This run uses the IHP SG13G2 PDK with a modified .lib file. The gates' delay, capacitance and power values were changed, so the results differ from those of the original IHP SG13G2. The other PDK files (.lef, .gds, wire RC) are unchanged.

--- config.mk ---
export PLATFORM = ihp-sg13g2
export DESIGN_NAME = traffic_conflict_monitor
export DESIGN_NICKNAME = d
export VERILOG_FILES = /design/src/rtl/traffic_conflict_monitor.sv
export SDC_FILE = /design/constraint.sdc
export NUM_CORES = 1
export LEC_CHECK = 0
export BUFFER_PORTS_ARGS = -buffer_cell sg13g2_buf_1
export CORE_ASPECT_RATIO = 1.1
export CORE_UTILIZATION = 45
export CTS_BUF_LIST = sg13g2_buf_16
export DETAILED_ROUTE_END_ITERATION = 12
export LIB_FILES = /design/modified/sg13g2_stdcell_typ_1p20V_25C.lib
export REMOVE_ABC_BUFFERS = 1
export SLEW_MARGIN = 20
export SYNTH_ARGS = -nofsm -noshare
export SYNTH_HDL_FRONTEND = slang
export SYNTH_SLANG_ARGS = --single-unit
--- constraint.sdc ---
create_clock -name CLK100MHZ -period 4.25 [get_ports CLK100MHZ]
set_input_delay 0.85 -clock CLK100MHZ [delete_from_list [all_inputs] [get_ports CLK100MHZ]]
set_output_delay 0.85 -clock CLK100MHZ [all_outputs]
set_load 0.02 [all_outputs]
--- src/rtl/traffic_conflict_monitor.sv ---
// Safety monitor for a two-road traffic light: debounces lamp drives, decodes phases,
// latches the first conflict/sequence/timing fault and requests a 1 Hz red flash.
module traffic_conflict_monitor #(
  parameter int CLK_HZ        = 100_000_000,
  parameter int GLITCH_CYCLES = 16,
  parameter int MIN_YELLOW_S  = 2,
  parameter int MAX_GREEN_S   = 15
) (
  input  logic       CLK100MHZ,
  input  logic       reset,
  input  logic [2:0] roadA_lamps,
  input  logic [2:0] roadB_lamps,
  input  logic       clear_fault,
  output logic       fault,
  output logic [2:0] fault_code,
  output logic       flash_red,
  output logic [1:0] phaseA,
  output logic [1:0] phaseB
);

  localparam int PW = (CLK_HZ > 1) ? $clog2(CLK_HZ) : 1;
  localparam int HW = (CLK_HZ > 3) ? $clog2(CLK_HZ / 2) : 1;
  localparam int GW = $clog2(GLITCH_CYCLES + 1);

  localparam logic [2:0] L_RED = 3'b001;
  localparam logic [2:0] L_GRN = 3'b100;
  localparam logic [2:0] L_YEL = 3'b010;

  localparam logic [PW-1:0] P_MAX = PW'(CLK_HZ - 1);
  localparam logic [HW-1:0] H_MAX = HW'(CLK_HZ / 2 - 1);
  localparam logic [GW-1:0] G_MAX = GW'(GLITCH_CYCLES - 1);
  localparam logic [4:0]    T_MINY = 5'(MIN_YELLOW_S);
  localparam logic [4:0]    T_MAXG = 5'(MAX_GREEN_S);

  function automatic logic [1:0] f_phase(input logic [2:0] v);
    case (v)
      L_RED:   f_phase = 2'd0;
      L_GRN:   f_phase = 2'd1;
      L_YEL:   f_phase = 2'd2;
      default: f_phase = 2'd3;
    endcase
  endfunction

  function automatic logic f_multi(input logic [2:0] v);
    f_multi = (v[0] & v[1]) | (v[0] & v[2]) | (v[1] & v[2]);
  endfunction

  logic [PW-1:0]       r_presc;
  logic [HW-1:0]       r_fcnt;
  logic [1:0][2:0]     r_filt;
  logic [1:0][2:0]     r_last;
  logic [1:0][GW-1:0]  r_gcnt;
  logic [1:0][4:0]     r_tmr;
  logic [1:0][1:0]     r_phase;
  logic                r_fault;
  logic [2:0]          r_code;
  logic                r_flash;

  logic [1:0][2:0] w_raw;
  logic [1:0][2:0] w_nxt;
  logic [1:0]      w_acc;
  logic [1:0]      w_gy;
  logic [1:0]      w_seq;
  logic [1:0]      w_short;
  logic [1:0]      w_stuck;
  logic            w_tick;
  logic            w_conf;
  logic            w_multi;
  logic            w_dark;
  logic            w_lvl;
  logic [2:0]      w_code;

  assign w_raw  = {roadB_lamps, roadA_lamps};
  assign w_tick = (r_presc == P_MAX);

  always_comb begin
    for (int i = 0; i < 2; i++) begin
      w_acc[i]   = (w_raw[i] != r_filt[i]) && (w_raw[i] == r_last[i]) &&
                   (r_gcnt[i] == G_MAX);
      w_nxt[i]   = w_acc[i] ? w_raw[i] : r_filt[i];
      w_gy[i]    = (r_filt[i] == L_GRN) || (r_filt[i] == L_YEL);
      w_seq[i]   = w_acc[i] &&
                   (((r_filt[i] == L_GRN) && (w_raw[i] == L_RED)) ||
                    ((r_filt[i] == L_YEL) && (w_raw[i] == L_GRN)) ||
                    ((r_filt[i] == L_RED) && (w_raw[i] == L_YEL)));
      w_short[i] = w_acc[i] && (r_filt[i] == L_YEL) &&
                   (w_raw[i] == L_RED) && (r_tmr[i] < T_MINY);
      w_stuck[i] = (r_filt[i] == L_GRN) && (r_tmr[i] > T_MAXG);
    end
    w_conf  = w_gy[0] & w_gy[1];
    w_multi = f_multi(r_filt[0]) | f_multi(r_filt[1]);
    w_dark  = (r_filt[0] == 3'b000) || (r_filt[1] == 3'b000);
    w_lvl   = w_conf | w_multi | w_dark | (|w_stuck);
    // Lowest code wins when several violations coincide
    if (w_conf)         w_code = 3'd1;
    else if (w_multi)   w_code = 3'd2;
    else if (w_dark)    w_code = 3'd3;
    else if (|w_seq)    w_code = 3'd4;
    else if (|w_short)  w_code = 3'd5;
    else if (|w_stuck)  w_code = 3'd6;
    else                w_code = 3'd0;
  end

  always_ff @(posedge CLK100MHZ or posedge reset) begin
    if (reset) begin
      r_presc <= '0;
      r_fcnt  <= '0;
      r_filt  <= {L_RED, L_RED};
      r_last  <= {L_RED, L_RED};
      r_gcnt  <= '0;
      r_tmr   <= '0;
      r_phase <= '0;
      r_fault <= 1'b0;
      r_code  <= 3'd0;
      r_flash <= 1'b0;
    end else begin
      r_presc <= w_tick ? '0 : r_presc + 1'b1;
      for (int i = 0; i < 2; i++) begin
        r_last[i] <= w_raw[i];
        // Count restarts on any raw change, so only a steady vector is accepted
        if (w_raw[i] == r_filt[i])      r_gcnt[i] <= '0;
        else if (w_raw[i] != r_last[i]) r_gcnt[i] <= GW'(1);
        else if (w_acc[i])              r_gcnt[i] <= '0;
        else                            r_gcnt[i] <= r_gcnt[i] + 1'b1;
        r_filt[i]  <= w_nxt[i];
        r_phase[i] <= f_phase(w_nxt[i]);
        if (w_acc[i])
          r_tmr[i] <= '0;
        else if (w_tick && (r_tmr[i] != 5'd31))
          r_tmr[i] <= r_tmr[i] + 1'b1;
      end
      if (!r_fault) begin
        if (w_code != 3'd0) begin
          r_fault <= 1'b1;
          r_code  <= w_code;
          r_flash <= 1'b1;
          r_fcnt  <= '0;
        end
      end else if (clear_fault && !w_lvl && (w_code == 3'd0)) begin
        r_fault <= 1'b0;
        r_code  <= 3'd0;
        r_flash <= 1'b0;
        r_fcnt  <= '0;
      end else begin
        if (clear_fault && !w_lvl)
          r_code <= w_code;
        if (r_fcnt == H_MAX) begin
          r_flash <= ~r_flash;
          r_fcnt  <= '0;
        end else begin
          r_fcnt  <= r_fcnt + 1'b1;
        end
      end
    end
  end

  assign fault      = r_fault;
  assign fault_code = r_code;
  assign flash_red  = r_flash;
  assign phaseA     = r_phase[0];
  assign phaseB     = r_phase[1];

endmodule
--- ihp-sg13g2_excerpts/config.mk ---
# From ihp-sg13g2/config.mk (excerpt)
# A value set with ?= is a default, which the design's own settings replace.
export DONT_USE_CELLS += \
sg13g2_lgcp_1 \
sg13g2_sighold \
sg13g2_slgcp_1 \
sg13g2_dfrbp_2
export MIN_ROUTING_LAYER    ?= Metal2
export MAX_ROUTING_LAYER    ?= Metal5
--- ihp-sg13g2_excerpts/tech.lef ---
# From ihp-sg13g2/lef/sg13g2_tech.lef (excerpt)
LAYER Metal2
  TYPE ROUTING ;
  DIRECTION VERTICAL ;
  PITCH 0.48 ;
  WIDTH 0.20 ;
END Metal2
LAYER Metal3
  TYPE ROUTING ;
  DIRECTION HORIZONTAL ;
  PITCH 0.42 ;
  WIDTH 0.20 ;
END Metal3
LAYER Metal4
  TYPE ROUTING ;
  DIRECTION VERTICAL ;
  PITCH 0.48 ;
  WIDTH 0.20 ;
END Metal4
LAYER Metal5
  TYPE ROUTING ;
  DIRECTION HORIZONTAL ;
  PITCH 0.42 ;
  WIDTH 0.20 ;
END Metal5
# From ihp-sg13g2/lef/sg13g2_stdcell.lef (excerpt)
SITE CoreSite
  CLASS CORE ;
  SIZE 0.48 BY 3.78 ;
END CoreSite
--- ihp-sg13g2_excerpts/setRC.tcl ---
# From ihp-sg13g2/setRC.tcl (excerpt)
# kohm/um and pF/um, for estimates until the routed wires are extracted.
set_layer_rc -layer Metal2 -resistance 2.53519E-03 -capacitance 1.69121E-04
set_layer_rc -layer Metal3 -resistance 1.54329E-03 -capacitance 1.82832E-04
set_layer_rc -layer Metal4 -resistance 6.31424E-04 -capacitance 1.66454E-04
set_layer_rc -layer Metal5 -resistance 6.84051E-04 -capacitance 8.57431E-05
set_wire_rc -signal -resistance 2.07259E-03 -capacitance 1.73072E-04
set_wire_rc -clock -resistance 2.48603E-03 -capacitance 1.44812E-04
--- ihp-sg13g2_excerpts/modified/cells.lib ---
/* modified .lib (not the original values) */
/* Excerpt of the modified library that the flow read. Cells: for some kinds of gate, the type with
   the most instances after synthesis (run 1). Some cells of the worst setup path after synthesis
   (run 1) are included. Delay tables are given for some arcs of that path, cut to the rows and
   columns near its slews and loads. Further tables are examples, with their first few index points
   only. Everything else is left out. */
/* /design/modified/sg13g2_stdcell_typ_1p20V_25C.lib (modified) */
library (sg13g2_stdcell_typ_1p20V_25C) {
  delay_model : table_lookup;
  capacitive_load_unit (1,pf);
  leakage_power_unit : "1pW";
  time_unit : "1ns";
  voltage_unit : "1V";
  nom_voltage : 1.2;
  power_lut_template (POWER_7x7ds1) {
    variable_1 : input_transition_time;
    variable_2 : total_output_net_capacitance;
  }
  lu_table_template (TIMING_DELAY_7x7ds1) {
    variable_1 : input_net_transition;
    variable_2 : total_output_net_capacitance;
  }
  power_lut_template (passive_POWER_7x1ds1) {
    variable_1 : input_transition_time;
  }
  cell (sg13g2_a21oi_1) {
    area : 9.072;
    cell_leakage_power : 51.5147;
    pin (Y) {
      direction : "output";
      function : "!((A1*A2)+B1)";
      timing () {
        related_pin : "A2";
        timing_sense : negative_unate;
        timing_type : combinational;
        cell_rise (TIMING_DELAY_7x7ds1) {
          index_1 ("0.0186, 0.0966");
          index_2 ("0.001, 0.0234");
          values ( \
            "0.0472531, 0.160348", \
            "0.0714871, 0.188888" \
          );
        }
      }
    }
    pin (A1) {
      direction : "input";
      capacitance : 0.00334545;
      rise_capacitance : 0.00331437;
      fall_capacitance : 0.00337653;
    }
    pin (A2) {
      direction : "input";
      capacitance : 0.00338493;
      rise_capacitance : 0.00343636;
      fall_capacitance : 0.00333351;
    }
    pin (B1) {
      direction : "input";
      capacitance : 0.0031949;
      rise_capacitance : 0.00327317;
      fall_capacitance : 0.00311665;
    }
  }
  cell (sg13g2_and3_1) {
    area : 12.7008;
    cell_leakage_power : 87.9972;
    pin (X) {
      direction : "output";
      function : "(A*B*C)";
      timing () {
        related_pin : "B";
        timing_sense : positive_unate;
        timing_type : combinational;
        cell_fall (TIMING_DELAY_7x7ds1) {
          index_1 ("0.0186, 0.0966");
          index_2 ("0.001, 0.0234, 0.039");
          values ( \
            "0.0761629, 0.143028, 0.183923", \
            "0.118898, 0.186978, 0.227909" \
          );
        }
      }
    }
    pin (A) {
      direction : "input";
      capacitance : 0.00324572;
      rise_capacitance : 0.00323661;
      fall_capacitance : 0.00325482;
    }
    pin (B) {
      direction : "input";
      capacitance : 0.00321844;
      rise_capacitance : 0.00327236;
      fall_capacitance : 0.00316453;
    }
    pin (C) {
      direction : "input";
      capacitance : 0.00322877;
      rise_capacitance : 0.00329806;
      fall_capacitance : 0.00315949;
    }
  }
  cell (sg13g2_buf_1) {
    area : 7.2576;
    cell_leakage_power : 62.8807;
    pin (X) {
      direction : "output";
      function : "A";
    }
    pin (A) {
      direction : "input";
      capacitance : 0.00201442;
      rise_capacitance : 0.00204053;
      fall_capacitance : 0.0019883;
    }
  }
  cell (sg13g2_buf_4) {
    area : 14.5152;
    pin (X) {
      direction : "output";
      function : "A";
      timing () {
        related_pin : "A";
        timing_sense : positive_unate;
        timing_type : combinational;
        cell_fall (TIMING_DELAY_7x7ds1) {
          index_1 ("0.0186, 0.0966, 0.174");
          index_2 ("0.001, 0.0936");
          values ( \
            "0.0761824, 0.154508", \
            "0.121811, 0.201367", \
            "0.15192, 0.234022" \
          );
        }
      }
    }
    pin (A) {
      direction : "input";
      capacitance : 0.00329491;
      rise_capacitance : 0.00343469;
      fall_capacitance : 0.00315515;
    }
  }
  cell (sg13g2_dfrbpq_1) {
    area : 48.9888;
    cell_leakage_power : 393.097;
    pin (Q) {
      direction : "output";
      function : "IQ";
      timing () {
        related_pin : "CLK";
        timing_sense : non_unate;
        timing_type : rising_edge;
        cell_rise (TIMING_DELAY_7x7ds1) {
          index_1 ("0.0186, 0.0966");
          index_2 ("0.001, 0.0234, 0.039");
          values ( \
            "0.140681, 0.1994, 0.238385", \
            "0.174495, 0.233732, 0.272821" \
          );
        }
      }
    }
    pin (CLK) {
      direction : "input";
      capacitance : 0.00332362;
      rise_capacitance : 0.00356322;
      fall_capacitance : 0.00304408;
      internal_power () {
        rise_power (passive_POWER_7x1ds1) {
          index_1 ("0.0186, 0.0966");
          values ( \
            "0.00651761, 0.00628969" \
          );
        }
      }
    }
    pin (D) {
      direction : "input";
      capacitance : 0.00170354;
      rise_capacitance : 0.00169144;
      fall_capacitance : 0.00171566;
    }
    pin (RESET_B) {
      direction : "input";
      capacitance : 0.00610399;
      rise_capacitance : 0.00611591;
      fall_capacitance : 0.00609406;
    }
    ff (IQ,IQN) {
      clear : "RESET_B'";
      clocked_on : "CLK";
      next_state : "D";
    }
  }
  cell (sg13g2_inv_1) {
    area : 5.4432;
    cell_leakage_power : 27.7214;
    pin (Y) {
      direction : "output";
      function : "!(A)";
      timing () {
        related_pin : "A";
        timing_sense : negative_unate;
        timing_type : combinational;
        cell_rise (TIMING_DELAY_7x7ds1) {
          index_1 ("0.0186, 0.0966, 0.174");
          index_2 ("0.001, 0.0234, 0.039");
          values ( \
            "0.0289962, 0.119705, 0.180673", \
            "0.0561651, 0.179604, 0.243002", \
            "0.0697376, 0.227052, 0.297844" \
          );
        }
      }
    }
    pin (A) {
      direction : "input";
      capacitance : 0.00263805;
      rise_capacitance : 0.00268566;
      fall_capacitance : 0.00259045;
    }
  }
  cell (sg13g2_mux2_1) {
    area : 18.144;
    cell_leakage_power : 145.34;
    pin (X) {
      direction : "output";
      function : "(!S*A0)+(S*A1)";
      timing () {
        related_pin : "A0";
        timing_sense : positive_unate;
        timing_type : combinational;
        cell_rise (TIMING_DELAY_7x7ds1) {
          index_1 ("0.0186, 0.0966");
          index_2 ("0.001, 0.0234, 0.039");
          values ( \
            "0.0909821, 0.172309, 0.223429", \
            "0.13188, 0.213591, 0.264821" \
          );
        }
      }
    }
    pin (A0) {
      direction : "input";
      capacitance : 0.00347569;
      rise_capacitance : 0.00352876;
      fall_capacitance : 0.0034226;
    }
    pin (A1) {
      direction : "input";
      capacitance : 0.00360576;
      rise_capacitance : 0.00365862;
      fall_capacitance : 0.0035529;
    }
    pin (S) {
      direction : "input";
      capacitance : 0.00631289;
      rise_capacitance : 0.00637074;
      fall_capacitance : 0.00625504;
    }
  }
  cell (sg13g2_nand2_1) {
    area : 7.2576;
    cell_leakage_power : 40.6228;
    pin (Y) {
      direction : "output";
      function : "!(A*B)";
    }
    pin (A) {
      direction : "input";
      capacitance : 0.00274163;
      rise_capacitance : 0.00278126;
      fall_capacitance : 0.00270201;
    }
    pin (B) {
      direction : "input";
      capacitance : 0.00282921;
      rise_capacitance : 0.00294123;
      fall_capacitance : 0.00271719;
    }
  }
  cell (sg13g2_nand3_1) {
    area : 9.072;
    pin (Y) {
      direction : "output";
      function : "!(A*B*C)";
      timing () {
        related_pin : "B";
        timing_sense : negative_unate;
        timing_type : combinational;
        cell_fall (TIMING_DELAY_7x7ds1) {
          index_1 ("0.0966, 0.174");
          index_2 ("0.001, 0.0234");
          values ( \
            "0.0761289, 0.214142", \
            "0.0925794, 0.244427" \
          );
        }
      }
    }
    pin (A) {
      direction : "input";
      capacitance : 0.00273578;
      rise_capacitance : 0.00276995;
      fall_capacitance : 0.00270161;
    }
    pin (B) {
      direction : "input";
      capacitance : 0.00285902;
      rise_capacitance : 0.00295916;
      fall_capacitance : 0.00275887;
    }
    pin (C) {
      direction : "input";
      capacitance : 0.00283021;
      rise_capacitance : 0.00294524;
      fall_capacitance : 0.00271519;
    }
  }
  cell (sg13g2_nor2_1) {
    area : 7.2576;
    cell_leakage_power : 43.1202;
    pin (Y) {
      direction : "output";
      function : "!(A+B)";
      internal_power () {
        related_pin : "B";
        rise_power (POWER_7x7ds1) {
          index_1 ("0.0186, 0.0966");
          index_2 ("0.001, 0.0234, 0.039");
          values ( \
            "0.00163174, 0.00193694, 0.00193878", \
            "0.00157081, 0.00175191, 0.00177786" \
          );
        }
      }
    }
    pin (A) {
      direction : "input";
      capacitance : 0.0040441;
      rise_capacitance : 0.0040062;
      fall_capacitance : 0.00408201;
    }
    pin (B) {
      direction : "input";
      capacitance : 0.00388235;
      rise_capacitance : 0.00398038;
      fall_capacitance : 0.0037843;
    }
  }
  cell (sg13g2_nor4_2) {
    area : 21.7728;
    pin (Y) {
      direction : "output";
      function : "!(A+B+C+D)";
      timing () {
        related_pin : "C";
        timing_sense : negative_unate;
        timing_type : combinational;
        cell_rise (TIMING_DELAY_7x7ds1) {
          index_1 ("0.0966, 0.174");
          index_2 ("0.001, 0.0468");
          values ( \
            "0.100194, 0.341587", \
            "0.11404, 0.362718" \
          );
        }
      }
    }
    pin (A) {
      direction : "input";
      capacitance : 0.00765931;
      rise_capacitance : 0.00757083;
      fall_capacitance : 0.00774778;
    }
    pin (B) {
      direction : "input";
      capacitance : 0.00760382;
      rise_capacitance : 0.00758075;
      fall_capacitance : 0.00762689;
    }
    pin (C) {
      direction : "input";
      capacitance : 0.00754384;
      rise_capacitance : 0.0075812;
      fall_capacitance : 0.00750648;
    }
    pin (D) {
      direction : "input";
      capacitance : 0.00736018;
      rise_capacitance : 0.00760584;
      fall_capacitance : 0.00711452;
    }
  }
  cell (sg13g2_o21ai_1) {
    area : 9.072;
    cell_leakage_power : 94.98;
    pin (Y) {
      direction : "output";
      function : "!((A1+A2)*B1)";
      timing () {
        related_pin : "A1";
        timing_sense : negative_unate;
        timing_type : combinational;
        cell_rise (TIMING_DELAY_7x7ds1) {
          index_1 ("0.0186, 0.0966, 0.174");
          index_2 ("0.001, 0.0234, 0.039");
          values ( \
            "0.0688467, 0.230336, 0.340914", \
            "0.0982087, 0.263713, 0.374582", \
            "0.117301, 0.292278, 0.403553" \
          );
        }
      }
    }
    pin (A1) {
      direction : "input";
      capacitance : 0.00323669;
      rise_capacitance : 0.00332561;
      fall_capacitance : 0.00314776;
    }
    pin (A2) {
      direction : "input";
      capacitance : 0.00320698;
      rise_capacitance : 0.00338644;
      fall_capacitance : 0.00302751;
    }
    pin (B1) {
      direction : "input";
      capacitance : 0.00308124;
      rise_capacitance : 0.00316764;
      fall_capacitance : 0.00299485;
    }
  }
  cell (sg13g2_or3_1) {
    area : 12.7008;
    cell_leakage_power : 109.731;
    pin (X) {
      direction : "output";
      function : "(A+B+C)";
      timing () {
        related_pin : "B";
        timing_sense : positive_unate;
        timing_type : combinational;
        cell_fall (TIMING_DELAY_7x7ds1) {
          index_1 ("0.0186, 0.0966");
          index_2 ("0.001, 0.0234, 0.039");
          values ( \
            "0.144761, 0.229496, 0.272254", \
            "0.176587, 0.261626, 0.304845" \
          );
        }
      }
    }
    pin (A) {
      direction : "input";
      capacitance : 0.00334656;
      rise_capacitance : 0.0033602;
      fall_capacitance : 0.00333292;
    }
    pin (B) {
      direction : "input";
      capacitance : 0.00326064;
      rise_capacitance : 0.00330805;
      fall_capacitance : 0.00321324;
    }
    pin (C) {
      direction : "input";
      capacitance : 0.00309997;
      rise_capacitance : 0.00322421;
      fall_capacitance : 0.00297575;
    }
  }
  cell (sg13g2_xnor2_1) {
    area : 14.5152;
    cell_leakage_power : 114.913;
    pin (Y) {
      direction : "output";
      function : "!(A^B)";
      timing () {
        related_pin : "A";
        timing_sense : non_unate;
        timing_type : combinational;
        cell_rise (TIMING_DELAY_7x7ds1) {
          index_1 ("0.0186, 0.0966, 0.174");
          index_2 ("0.001, 0.0234");
          values ( \
            "0.0723468, 0.247932", \
            "0.108977, 0.290715", \
            "0.131733, 0.327668" \
          );
        }
      }
      internal_power () {
        related_pin : "B";
        rise_power (POWER_7x7ds1) {
          index_1 ("0.0186, 0.0966, 0.174");
          index_2 ("0.001, 0.0234, 0.039");
          values ( \
            "0.00604554, 0.00602042, 0.00588326", \
            "0.00578928, 0.00590909, 0.00587998", \
            "0.00579352, 0.00591969, 0.00587789" \
          );
        }
      }
    }
    pin (A) {
      direction : "input";
      capacitance : 0.0059591;
      rise_capacitance : 0.00599428;
      fall_capacitance : 0.00592392;
    }
    pin (B) {
      direction : "input";
      capacitance : 0.00539361;
      rise_capacitance : 0.00541619;
      fall_capacitance : 0.00537103;
    }
  }
}
Results with the modified .lib:
After elaboration in Yosys (flattened, before gate mapping) --
Cells that the tools add are included.
Storage, ports and cells: register bits 94, word-level logic and storage cells 155, output and inout port bits 9, bits of input ports 9
Operators by class: mux-type cells 36, reductions and logical operators 44, add/sub/neg operators 6, order comparisons 4, eq/ne operators 34, bitwise operators 16
Operator list (count):
- $mux W26 | 4
- $mux W5 | 10
- $mux W3 | 12
- $add A27 B1 Y27 const B | 1
- $eq A27 B27 Y1 const B | 1
- $mux W27 | 1
- $add A26 B1 Y26 const B | 1
- $eq A26 B26 Y1 const B | 1
- $logic_and A1 B1 Y1 | 24
- $add A5 B1 Y5 const B | 4
- $eq A3 B1 Y1 const B | 6
- $eq A3 B2 Y1 const B | 6
- $eq A3 B3 Y1 const B | 6
- $eq A3 B3 Y1 | 4
- $ne A3 B3 Y1 | 4
- $pmux W2 S3 | 2
- $eq A5 B4 Y1 const B | 2
- $gt A5 B4 Y1 const B | 2
- $lt A5 B2 Y1 const B | 2
- $ne A5 B5 Y1 const B | 2
- $logic_not A3 Y1 | 3
- $or A1 B1 Y1 | 8
- $and A1 B1 Y1 | 7
- $logic_or A1 B1 Y1 | 7
- other kinds (8) | 20

Depth between registers and ports, before layout --
Gate-level depths: netlist (run 1).
word-level depth 16, gate-level depth with buffers 11, mapped depth without buffers 7

Worst setup path after synthesis (run 1) --
Ideal clock, no wire load.
path type input-to-reg, from input roadA_lamps[2], to register r_fcnt[16], data required time 4.139 ns, library setup time 0.111 ns, setup slack 1.919 ns, cell stages on the path 11, arrival time 2.220 ns, path buffers 4, cells stage by stage buf_16 -> xnor2_1 -> nand3_1 -> nor4_2 -> a22oi_1 -> buf_4 -> and3_1 -> buf_8 -> buf_16 -> or3_1 -> a21oi_1
Between the ends: longest elaborated chain between the ends 16, elaborated cells on any way between the ends 29, those cells by class 5 x eq/ne; 7 x mux; 17 x reduce/logical
RTL lines:
- start: declaration | line 11 | input logic [2:0] roadA_lamps,
- $ne A3 B3 Y1 or $eq A3 B3 Y1 (tied branches) | line 78 | w_acc[i] = (w_raw[i] != r_filt[i]) && (w_raw[i] == r_last[i]) &&
- $logic_and A1 B1 Y1 (2 in a row) | line 78
- $logic_and A1 B1 Y1 (2 in a row) | line 86 | w_short[i] = w_acc[i] && (r_filt[i] == L_YEL) &&
- $logic_and A1 B1 Y1 | line 87 | (w_raw[i] == L_RED) && (r_tmr[i] < T_MINY);
- $reduce_or A2 Y1 | line 99 | else if (|w_short) w_code = 3'd5;
- $mux W3 | line 99
- $mux W3 (*) | line 98 | else if (|w_seq) w_code = 3'd4;
- $mux W3 (*) | line 97 | else if (w_dark) w_code = 3'd3;
- $mux W3 (*) | line 96 | else if (w_multi) w_code = 3'd2;
- $mux W3 (*) | line 95 | if (w_conf) w_code = 3'd1;
- $logic_not A3 Y1 | line 139 | end else if (clear_fault && !w_lvl && (w_code == 3'd0)) begin
- $logic_and A1 B1 Y1 | line 139
- $mux W26 | line 139
- $mux W26 | line 132 | if (!r_fault) begin
- end signal: assignment | line 151 | r_fcnt <= r_fcnt + 1'b1;
- end: declaration | line 49 | logic [HW-1:0] r_fcnt;
Every way passes the cells marked *; elsewhere a longest branch is shown, timed or not. A chain may end at the register's enable or synchronous reset.

Worst setup path in the final report (run 1) --
from input roadB_lamps[1], to register r_fcnt[1]
Between the ends: longest elaborated chain between the ends 16, elaborated cells on any way between the ends 29, those cells by class 5 x eq/ne; 7 x mux; 17 x reduce/logical
RTL lines:
- start: declaration | line 12 | input logic [2:0] roadB_lamps,
- $ne A3 B3 Y1 or $eq A3 B3 Y1 (tied branches) | line 78
- $logic_and A1 B1 Y1 (2 in a row) | line 78
- $logic_and A1 B1 Y1 (2 in a row) | line 86
- $logic_and A1 B1 Y1 | line 87
- $reduce_or A2 Y1 | line 99
- $mux W3 | line 99
- $mux W3 (*) | line 98
- $mux W3 (*) | line 97
- $mux W3 (*) | line 96
- $mux W3 (*) | line 95
- $logic_not A3 Y1 | line 139
- $logic_and A1 B1 Y1 | line 139
- $mux W26 | line 139
- $mux W26 | line 132
Marked as above.

Use of the excerpt's cells after synthesis (run 1) --
Instances and area:
- dfrbpq_1 | count 94, area of all instances 4604.9 um^2
- nor2_1 | count 53, area of all instances 384.7 um^2
- nand2_1 | count 45, area of all instances 326.6 um^2
- nand3_1 | count 32, area of all instances 290.3 um^2
- xnor2_1 | count 29, area of all instances 420.9 um^2
- a21oi_1 | count 27, area of all instances 244.9 um^2
- inv_1 | count 27, area of all instances 147.0 um^2
- o21ai_1 | count 26, area of all instances 235.9 um^2
- buf_1 | count 21, area of all instances 152.4 um^2
- and3_1 | count 13, area of all instances 165.1 um^2
- or3_1 | count 12, area of all instances 152.4 um^2
- mux2_1 | count 8, area of all instances 145.2 um^2
- buf_4 | count 3, area of all instances 43.5 um^2
- nor4_2 | count 2, area of all instances 43.5 um^2
- types not in the excerpt (19) | count 164, area of all instances 2057.3 um^2
- all cells | count 556, area of all instances 9414.7 um^2

Worst setup path after synthesis (run 1), arc by arc --
Ideal clock, no wire load.
Launch: path type input-to-reg, arrival at the input port 0.8500 ns
Arc by arc:
- buf_16 | arc A to X, edges fall to fall, input slew 0.0000 ns, load 0.0255 pF, arc delay 0.0715 ns, arrival at the output 0.9215 ns
- xnor2_1 | arc A to Y, edges fall to rise, input slew 0.0246 ns, load 0.0062 pF, arc delay 0.1163 ns, arrival at the output 1.0378 ns
- nand3_1 | arc B to Y, edges rise to fall, input slew 0.1102 ns, load 0.0113 pF, arc delay 0.1435 ns, arrival at the output 1.1813 ns
- nor4_2 | arc C to Y, edges fall to rise, input slew 0.1211 ns, load 0.0356 pF, arc delay 0.2885 ns, arrival at the output 1.4698 ns
- a22oi_1 | arc B1 to Y, edges rise to fall, input slew 0.3094 ns, load 0.0032 pF, arc delay 0.0975 ns, arrival at the output 1.5673 ns
- buf_4 | arc A to X, edges fall to fall, input slew 0.0734 ns, load 0.0177 pF, arc delay 0.1225 ns, arrival at the output 1.6899 ns
- and3_1 | arc B to X, edges fall to fall, input slew 0.0370 ns, load 0.0075 pF, arc delay 0.1057 ns, arrival at the output 1.7956 ns
- buf_8 | arc A to X, edges fall to fall, input slew 0.0418 ns, load 0.0506 pF, arc delay 0.1118 ns, arrival at the output 1.9074 ns
- buf_16 | arc A to X, edges fall to fall, input slew 0.0427 ns, load 0.0319 pF, arc delay 0.0977 ns, arrival at the output 2.0051 ns
- or3_1 | arc B to X, edges fall to fall, input slew 0.0278 ns, load 0.0033 pF, arc delay 0.1573 ns, arrival at the output 2.1624 ns
- a21oi_1 | arc A2 to Y, edges fall to rise, input slew 0.0401 ns, load 0.0017 pF, arc delay 0.0575 ns, arrival at the output 2.2199 ns
At the end point: arrival time 2.2199 ns, data required time 4.1386 ns, setup slack 1.9187 ns

Results with the modified .lib:
==> results of run 1 <==
## layout make-up
class	count	area [um^2]
Sequential cell	94	4600
Inverter	27	147
Clock inverter	2	10.9
Clock buffer	17	771
Timing Repair Buffer	54	392
Multi-Input combinational cell	394	4100
Fill cell	1148	10200
## how the worst min path moves through the flow
stage,cells after the start,startpoint,endpoint
3_3_place_gp,2,flash_red,flash_red
5_1_grt,1,r_presc[7],r_presc[7]
6_report,2,flash_red,flash_red
4_1_cts,2,flash_red,flash_red
2_1_floorplan,2,r_tmr[4],r_tmr[4]
3_5_place_dp,2,flash_red,flash_red
## power by group through the flow
stage	combinational (mW)	sequential, mW	clock, mW
finish	0.105	0.763	0.786
global route	0.120	0.769	0.833
CTS	0.106	0.763	0.801
detailed placement	0.105	0.770	0
global placement	0.102	0.769	0
floorplan	0.0678	0.773	0
## layout by cell type, fill, tap and decap left out, drive strengths merged, types with 12 or more instances in the layout
cell type / synthesis / routed
a21oi: 29 / 29
o21ai: 26 / 26
nand4: 27 / 27
nor2b: 13 / 13
buf: 41 / 71
dfrbpq: 94 / 94
nor4: 16 / 16
or3: 12 / 12
nand3: 32 / 32
xnor2: 29 / 29
nor2: 53 / 53
and3: 14 / 14
inv: 27 / 29
and2: 13 / 13
xor2: 27 / 27
nand2: 45 / 45
## worst reg2reg max path, delay by kind of cell (launching register included)
kind / cells / stage delay (ns)
xor gates and xnor gates: 1 / 0.19
DFF: 1 / 0.16
buffers and inverters: 4 / 0.77
AOI/OAI and AO/OA: 1 / 0.25
and+or+nand+nor: 5 / 0.77
## routing by layer
layer	share of wire (%)	vias up	track usage, %
Metal4	1.9	0	0
Metal5	0	-	0
Metal2	55	1738	16.7
Metal1	-	2038	-
Metal3	43	73	9.11
## registers in the layout, indices dropped and copies added (netlist names)
signal and count:
r_fcnt 26, r_last 6, r_tmr 10, r_presc 27, fault 1, r_gcnt 10, r_filt 6, phaseA 2
flash_red 1, phaseB 2, fault_code 3
## through the flow
stage / cell area, um^2 / util (%) / setup WS [ns]
global route: 10000 / 49.5 / 1.24
finish: 10000 / 49.5 / 1.50
floorplan: 8850 / - / 0.547
detailed placement: 9240 / 45.7 / 1.24
CTS: 10000 / 49.5 / 1.51
global placement: 9240 / 45.7 / 1.34
## cell families (layout without fill, tap and decap cells)
| kind of cell | Yosys count | count (layout) | share of synthesized area [%] |
|---|---|---|---|
| AND/OR/NAND/NOR | 260 | 260 | 26.0 |
| flip-flops | 94 | 94 | 48.9 |
| AO/OA/AOI/OAI | 70 | 70 | 7.36 |
| buffers and inverters | 68 | 100 | 7.59 |
| XOR/XNOR | 56 | 56 | 8.63 |
| multiplexers | 8 | 8 | 1.54 |
==> flow_summary.toml, run 1 <==
[logic_synthesis]
yosys.cell_count.top_type = "dfrbpq_1"
synth_cell_types = 33
yosysSeqAreaShare_pct = 48.9
synthTopCellsByCount = "dfrbpq_1 (94), nor2_1 (53), nand2_1 (45)"
yosys_warnings = 1
synth_ff_type = "dfrbpq_1"
synthCells = 556
synth_seq_cells = 94
yosys.area.top_type = "dfrbpq_1"
syn_area_per_cell_um2 = 16.9
ys_top_cells_by_area = "dfrbpq_1 (49%), xnor2_1 (4.5%), xor2_1 (4.2%), nor2_1 (4.1%), nand2_1 (3.5%)"
yosysTopAreaCellShare_pct = 48.9
syn_area_um2 = 9410

[worst_setup_path]
critPathMaxFanout = 8
critPathArrivalTime_ns = 2.89
worstSetupEndpointType = "register"
crit_family = "simple AND/OR/NAND/NOR gates"
crit_required_ns = 4.39
cpMostUsedCell = "buf_1"
critical_path.endpoint = "r_fcnt[1]"
startpoint_type = "input port"
cp_cell_sequence = "buf_1 -> xnor2_1 -> nand3_1 -> nor4_1 -> a22oi_1 -> and3_1 -> buf_1 -> buf_1 -> buf_1 -> nand2_1 -> nand3_1"
rr_endpoint = "r_fcnt[1]"
worst-path-stages = 11
critPathKind = "input port to register"
startpoint = "roadB_lamps[1]"
cp_num_buf_inv = 4
ff2ff_path_depth = 11
critPathMaxStageDelay_ns = 0.31
slowest_stage = "nor4_1"
r2r_setup_slack_ns = 1.99
rr_startpoint = "r_filt[3]"

[power_and_ir_drop]
p_sw_mw = 0.368
power.internal_mw = 1.29
power_density_nw_per_um2 = 165
p_sw_share_pct = 22.2
seqPwrFrac_pct = 46.1
finalPower_mw = 1.65
clkPwrFrac_pct = 47.5
leakagePower_nw = 500
p_comb_share_pct = 6.3
vdd_drop_max_v = 0.00171

[clock_network]
cts.clk_slew.worst_paths_ns = 0.03
cts_tree = "built"
clock-sinks = 94
clockBufferDepth = 2
cts_root_buffer = "buf_16"
postCtsSetupRepairBufs = 0
clkLatencyLatePin_ns = 0.26
cts_buffers = 17
htree_levels = 4
cts_resized = 0
hold_buffers = 0

[finish]
drive_gt1_share_pct = 4.08
nNetsFinal = 597
num_antenna_cells = 0
layout.cells.non_filler = 588
synthToLayoutAreaGrowth_pct = 6.44

[run_status]
outcome = "finished, violations left"
violations = "fanout limit"

[placed_design]
dp_cells = 569
gp_congestion = 0.468
dp_hpwl_um = 10400
port_buffers = 17

[detailed_routing]
drc = 0
wl_metal2_um = 7540
metal3_length_um = 5990
routed_wl_um = 13800
route.vias.total = 3849
antenna_left = 0
wl_metal4_um = 257
drtIter0Drc = 222
routed_via_density = 6.55
wl_per_cell_um = 23.5
dr.pass1.iters = 4

[timing]
hold_viol = 0
slew_viol_final = 0
setup_tns_ns = 0
clock-skew-final_ns = 0.0107
period_needed_ns = 2.75
rsz0062_at_grt = "no"
clock.fmax_ghz = 0.364
finalCritPeriodShare_pct = 64.7
timing.hold.ws_ns = 0.274
max-slew-margin-rel_pct = 83.3
finalSetupViolCount = 0
drv_fanout = 1
tightest_slew_ns = 0.418

[floorplanning]
rows = 39
start_util_pct = 46.5
nWellTaps = 0
io_pins = 18
dieArea_um2 = 32300
fp.dieW_um = 173
dieHeight_um = 187
core-area_um2 = 20200

[global_route]
grt_overflow_total = 0
grt_pass1_wl_um = 23500
antenna_found_initial = 0
grt_start_max_net_pins = 17
grt_pass1_vias = 3851
grt_usage_pct = 6.18

[min_path]
hp-class = "register to register"

[flow_run]
cap_violations = 0
Power figures use the tool's default switching activity.
==> run 2: changes to the inputs <==
- clock period: 4.25 -> 2.8 ns (I/O delays scaled with it)
Results with the modified .lib:
==> run 2 against run 1 <==
The run still ends with fanout limit unresolved. Sequential power rose by 52%. Sequential share of layout area is 0.16 points lower. Register-to-register slack worse by 1.3 ns. Core utilization is 0.17 points higher. Sequential cell count is the same. Clock power increased by 53%. Critical path type unchanged. Critical endpoint is now r_fcnt[14]. Largest power group unchanged.
==> flow_summary.toml, run 2 (synthesis gave the netlist of run 1 again) <==
[timing]
period_needed_ns = 2.20
hold_viol = 0
tightest_slew_ns = 0.417
slew_viol_final = 0
finalCritPeriodShare_pct = 78.6
fin_ws_ns = 0.598
finalSetupViolCount = 0
max-slew-margin-rel_pct = 83.4
clock.fmax_ghz = 0.454
timing.hold.ws_ns = 0.277
clock-skew-final_ns = 0.0112
rsz0062_at_grt = "no"
setup_tns_ns = 0
drv_fanout = 1

[worst_setup_path]
cp_num_buf_inv = 2
cp_cell_sequence = "buf_1 -> xor2_1 -> nor4_2 -> nor2_1 -> a22oi_1 -> nand4_1 -> a21oi_2 -> buf_1 -> a21oi_1"
critPathArrivalTime_ns = 2.35
critPathMaxFanout = 8
slowest_stage = "nand4_1"
cpMostUsedCell = "buf_1"
critPathKind = "input port to register"
startpoint_type = "input port"
critPathMaxStageDelay_ns = 0.41
crit_family = "simple AND/OR/NAND/NOR gates"
crit_required_ns = 2.95
worstSetupEndpointType = "register"

[clock_network]
cts_resized = 0
htree_levels = 4
clkLatencyLatePin_ns = 0.27
clock-sinks = 94
cts.clk_slew.worst_paths_ns = 0.03
clockBufferDepth = 2
postCtsSetupRepairBufs = 0
cts_buffers = 17
cts_root_buffer = "buf_16"
cts_tree = "built"
hold_buffers = 0

[placed_design]
gp_congestion = 0.470
dp_hpwl_um = 10400
port_buffers = 17
dp_slack_ns = 0.344

[floorplanning]
core-area_um2 = 20200
dieArea_um2 = 32300
nWellTaps = 0
start_util_pct = 46.5
rows = 39
fp.dieW_um = 173
dieHeight_um = 187
io_pins = 18

[finish]
final_cell_mix = "dfrbpq_1 (94), buf_1 (55), nor2_1 (53)"
num_antenna_cells = 0
synthToLayoutAreaGrowth_pct = 6.80
regMostFlops = "r_presc"
largest_reg_flops = 27
largestRegisters = "r_presc x27, r_fcnt x26"
finish.utilization_pct = 49.7
fillers = 1137
drive_gt1_share_pct = 4.56
final_common_cell = "dfrbpq_1"
nNetsFinal = 601

[global_route]
grt_pass1_vias = 3977
antenna_found_initial = 0
grt.metal3_usage_pct = 9.37
grt_start_max_net_pins = 17
grt_overflow_total = 0
grt_usage_pct = 6.18
grt_pass1_wl_um = 23700
grtUsagemetal2_pct = 16.2
busiest_layer = "Metal2"
metal4_usage_pct = 0.0578

[power_and_ir_drop]
vdd_drop_max_v = 0.00602
leakagePower_nw = 499
power_density_nw_per_um2 = 251
finalPower_mw = 2.52

[detailed_routing]
drc = 0
routed_via_density = 6.50
wl_per_cell_um = 23.1
drtIter0Drc = 208
metal3_length_um = 5970
routed_wl_um = 13700
wl_metal4_um = 225
antenna_left = 0
dr.pass1.iters = 4
route.vias.total = 3848
wl_metal2_um = 7500

[run_status]
violations = "fanout limit"
outcome = "finished, violations left"

[flow_run]
cap_violations = 0

[min_path]
hp-class = "register to register"
-- run 2: changes by cell type in the layout (fill, tap and decap cells not counted), sizes merged --
cell and delta:
buf +4
-- run 2: area by class of cell --
type	count	area, um^2	area share, %
clock buffers	17	771	7.67
clock inverters	2	10.9	0.108
inverters	27	147	1.46
multi-input cells	394	4100	40.7
flip-flops and latches	94	4600	45.8
repair buffers	58	426	4.24
-- run 2: worst min-delay path, delay by kind of cell (launching register included) --
kind	cells	cell delay (ns)
AOI/OAI and AO/OA	2	0.07
DFF	1	0.17
-- run 2: worst paths after layout --
| kind | slack (ns) | from | end | depth (start not counted) |
|---|---|---|---|---|
| setup / recovery | 0.60 | roadA_lamps[2] | r_fcnt[14] | 9 |
| hold / removal | 0.28 | flash_red | flash_red | 2 |
| setup reg to reg | 0.68 | r_filt[2] | r_fcnt[14] | 9 |
| hold reg to reg | 0.28 | flash_red | flash_red | 2 |
| max in group asynchronous | 1.46 | reset | r_fcnt[25] | 4 |
| min in group asynchronous | 0.64 | reset | r_presc[13] | 2 |
-- run 2: report_power, final --
group          internal, mW  total, mW  switching (mW)
Combinational        0.0536      0.163           0.109
Clock                 0.789       1.20           0.410
Sequential             1.11       1.16          0.0474
-- run 2: stage by stage --
stage               cells  instance area, um^2
floorplan             515                 8850
global placement      573                 9270
detailed placement    573                 9270
CTS                   592                10100
global route          592                10100
finish                592                10100
-- run 2: layer usage --
metal   share of wire, %  vias up
Metal3                44       68
Metal5                 0        -
Metal4               1.6        0
Metal1                 -     2038
Metal2                55     1742
==> run 3: changes to the inputs <==
- PLACE_DENSITY: unset -> 0.65
- clock period: 2.8 -> 1.8 ns (I/O delays scaled with it)
Results with the modified .lib:
==> run 3 against run 2 <==
The flow still finishes with violations (fanout limit). Largest cell class unchanged. Worst hold slack got worse by 0.020 ns. Die area stayed put. Clock power rose by 57%. Largest power group unchanged. Worst setup slack got worse by 0.50 ns. Cell area grew 6.5%. Sequential cell count unchanged. Non-clock buffer count increased by 58. Clock skew is essentially flat. Critical path type is now register to register.
==> flow_summary.toml, run 3 (synthesis gave the netlist of run 1 again) <==
[clock_network]
clockBufferDepth = 2
clkLatencyLatePin_ns = 0.27
htree_levels = 4
cts_buffers = 17
cts_root_buffer = "buf_16"
cts_tree = "built"
hold_buffers = 0
clock-sinks = 94
cts.clk_slew.worst_paths_ns = 0.03

[global_route]
antenna_found_initial = 0
grt_start_max_net_pins = 17
grt_usage_pct = 6.48
grt_pass1_wl_um = 24600
grt_overflow_total = 0
grt_pass1_vias = 4104

[timing]
finalCritPeriodShare_pct = 94.6
period_needed_ns = 1.70
clock-skew-final_ns = 0.0111
timing.hold.ws_ns = 0.258
clock.fmax_ghz = 0.587
tightest_slew_ns = 0.336
max-slew-margin-rel_pct = 86.6
drv_fanout = 1
finalSetupViolCount = 0
hold_viol = 0
slew_viol_final = 0

[worst_setup_path]
critPathArrivalTime_ns = 1.86
critPathMaxFanout = 5
critPathKind = "register to register"
startpoint_type = "register"
worstSetupEndpointType = "register"
crit_required_ns = 1.96

[placed_design]
dp_hpwl_um = 10800
port_buffers = 17
dp_cells = 626
gp_congestion = 0.473

[finish]
synthToLayoutAreaGrowth_pct = 13.7
layout.cells.non_filler = 650
final_cell_mix = "dfrbpq_1 (92), buf_1 (92), nor2_1 (52)"
largestRegisters = "r_presc x27, r_fcnt x26"
drive_gt1_share_pct = 8.15
finish.utilization_pct = 52.9
largest_reg_flops = 27
nNetsFinal = 659
num_antenna_cells = 0
fillers = 1098
regMostFlops = "r_presc"

[detailed_routing]
route.vias.total = 4007
metal3_length_um = 6130
routed_via_density = 6.16
routed_wl_um = 14400
dr.pass1.iters = 4
drc = 0
wl_metal4_um = 192
wl_per_cell_um = 22.1
drtIter0Drc = 209
antenna_left = 0
wl_metal2_um = 8070

[power_and_ir_drop]
vdd_drop_max_v = 0.00614
leakagePower_nw = 477
power_density_nw_per_um2 = 370

[floorplanning]
nWellTaps = 0
io_pins = 18
rows = 39
dieHeight_um = 187
fp.dieW_um = 173
core-area_um2 = 20200
dieArea_um2 = 32300
start_util_pct = 46.5

[run_status]
outcome = "finished, violations left"
violations = "fanout limit"

[min_path]
hp-class = "input port to register"

[flow_run]
cap_violations = 0
## run 3: changes by cell type in the layout (fill, tap and decap cells not counted), sizes merged
| cell | delta |
|---|---|
| buf | +58 |
## run 3: repair_timing
| action | CTS | global route |
|---|---|---|
| endpoints found under the setup margin | 0 | 31 |
| setup buffers | 0 | 5 |
| resized for setup | 0 | 13 |
## run 3: layout make-up
type | count | area, um^2 | area share, %
sequential | 94 | 4610 | 43.0
multi-input combinational | 394 | 4110 | 38.4
timing repair buffer | 116 | 1060 | 9.90
clock buffer | 17 | 771 | 7.20
inverter | 27 | 147 | 1.37
clock inverter | 2 | 10.9 | 0.102
## run 3: metal layers
layer   part of all wire [%]  vias to the layer above  GRT usage [%]
Metal1                     -                     2162              -
Metal2                    56                     1792           17.1
Metal3                    43                       53           9.78
Metal4                   1.3                        0              0
Metal5                     0                        -              0
## run 3: final timing paths
| kind | endpoint | start | depth (start not counted) | slack (ns) |
|---|---|---|---|---|
| worst max-delay path | r_fcnt[25] | r_fcnt[3] | 8 | 0.1 |
| min in group asynchronous | r_fcnt[0] | reset | 2 | 0.56 |
| max in group asynchronous | r_last[3] | reset | 4 | 0.72 |
| worst min-delay path | r_last[5] | roadB_lamps[2] | 1 | 0.26 |
| worst max register to register | r_fcnt[25] | r_fcnt[3] | 8 | 0.1 |
| worst min register to register | flash_red | flash_red | 2 | 0.27 |
## run 3: power by group
group | internal [mW] | switching, mW | total [mW]
sequential | 1.73 | 0.0575 | 1.78
combinational | 0.109 | 0.192 | 0.301
clock | 1.23 | 0.649 | 1.88
## run 3: worst max-delay path, stage by stage, from the launching register on
cell and delay (ns):
dfrbpq_2 0.18, and4_2 0.22, and3_2 0.18, and4_1 0.20
and4_2 0.26, buf_1 0.13, and3_2 0.19, and4_1 0.20
nor4_1 0.04
## run 3: stage by stage
stage	total power [mW]	cell area (um^2)	worst slack, ns	setup TNS [ns]
3_5_place_dp	2.10	9840	-0.169	-3.21
6_report	3.96	10700	0.0967	0
4_1_cts	3.99	10600	0.0474	0
3_3_place_gp	2.09	9840	-0.0962	-1.89
2_1_floorplan	1.99	8850	-1.41	-146.74
5_1_grt	4.12	10700	-0.0120	-0.0176
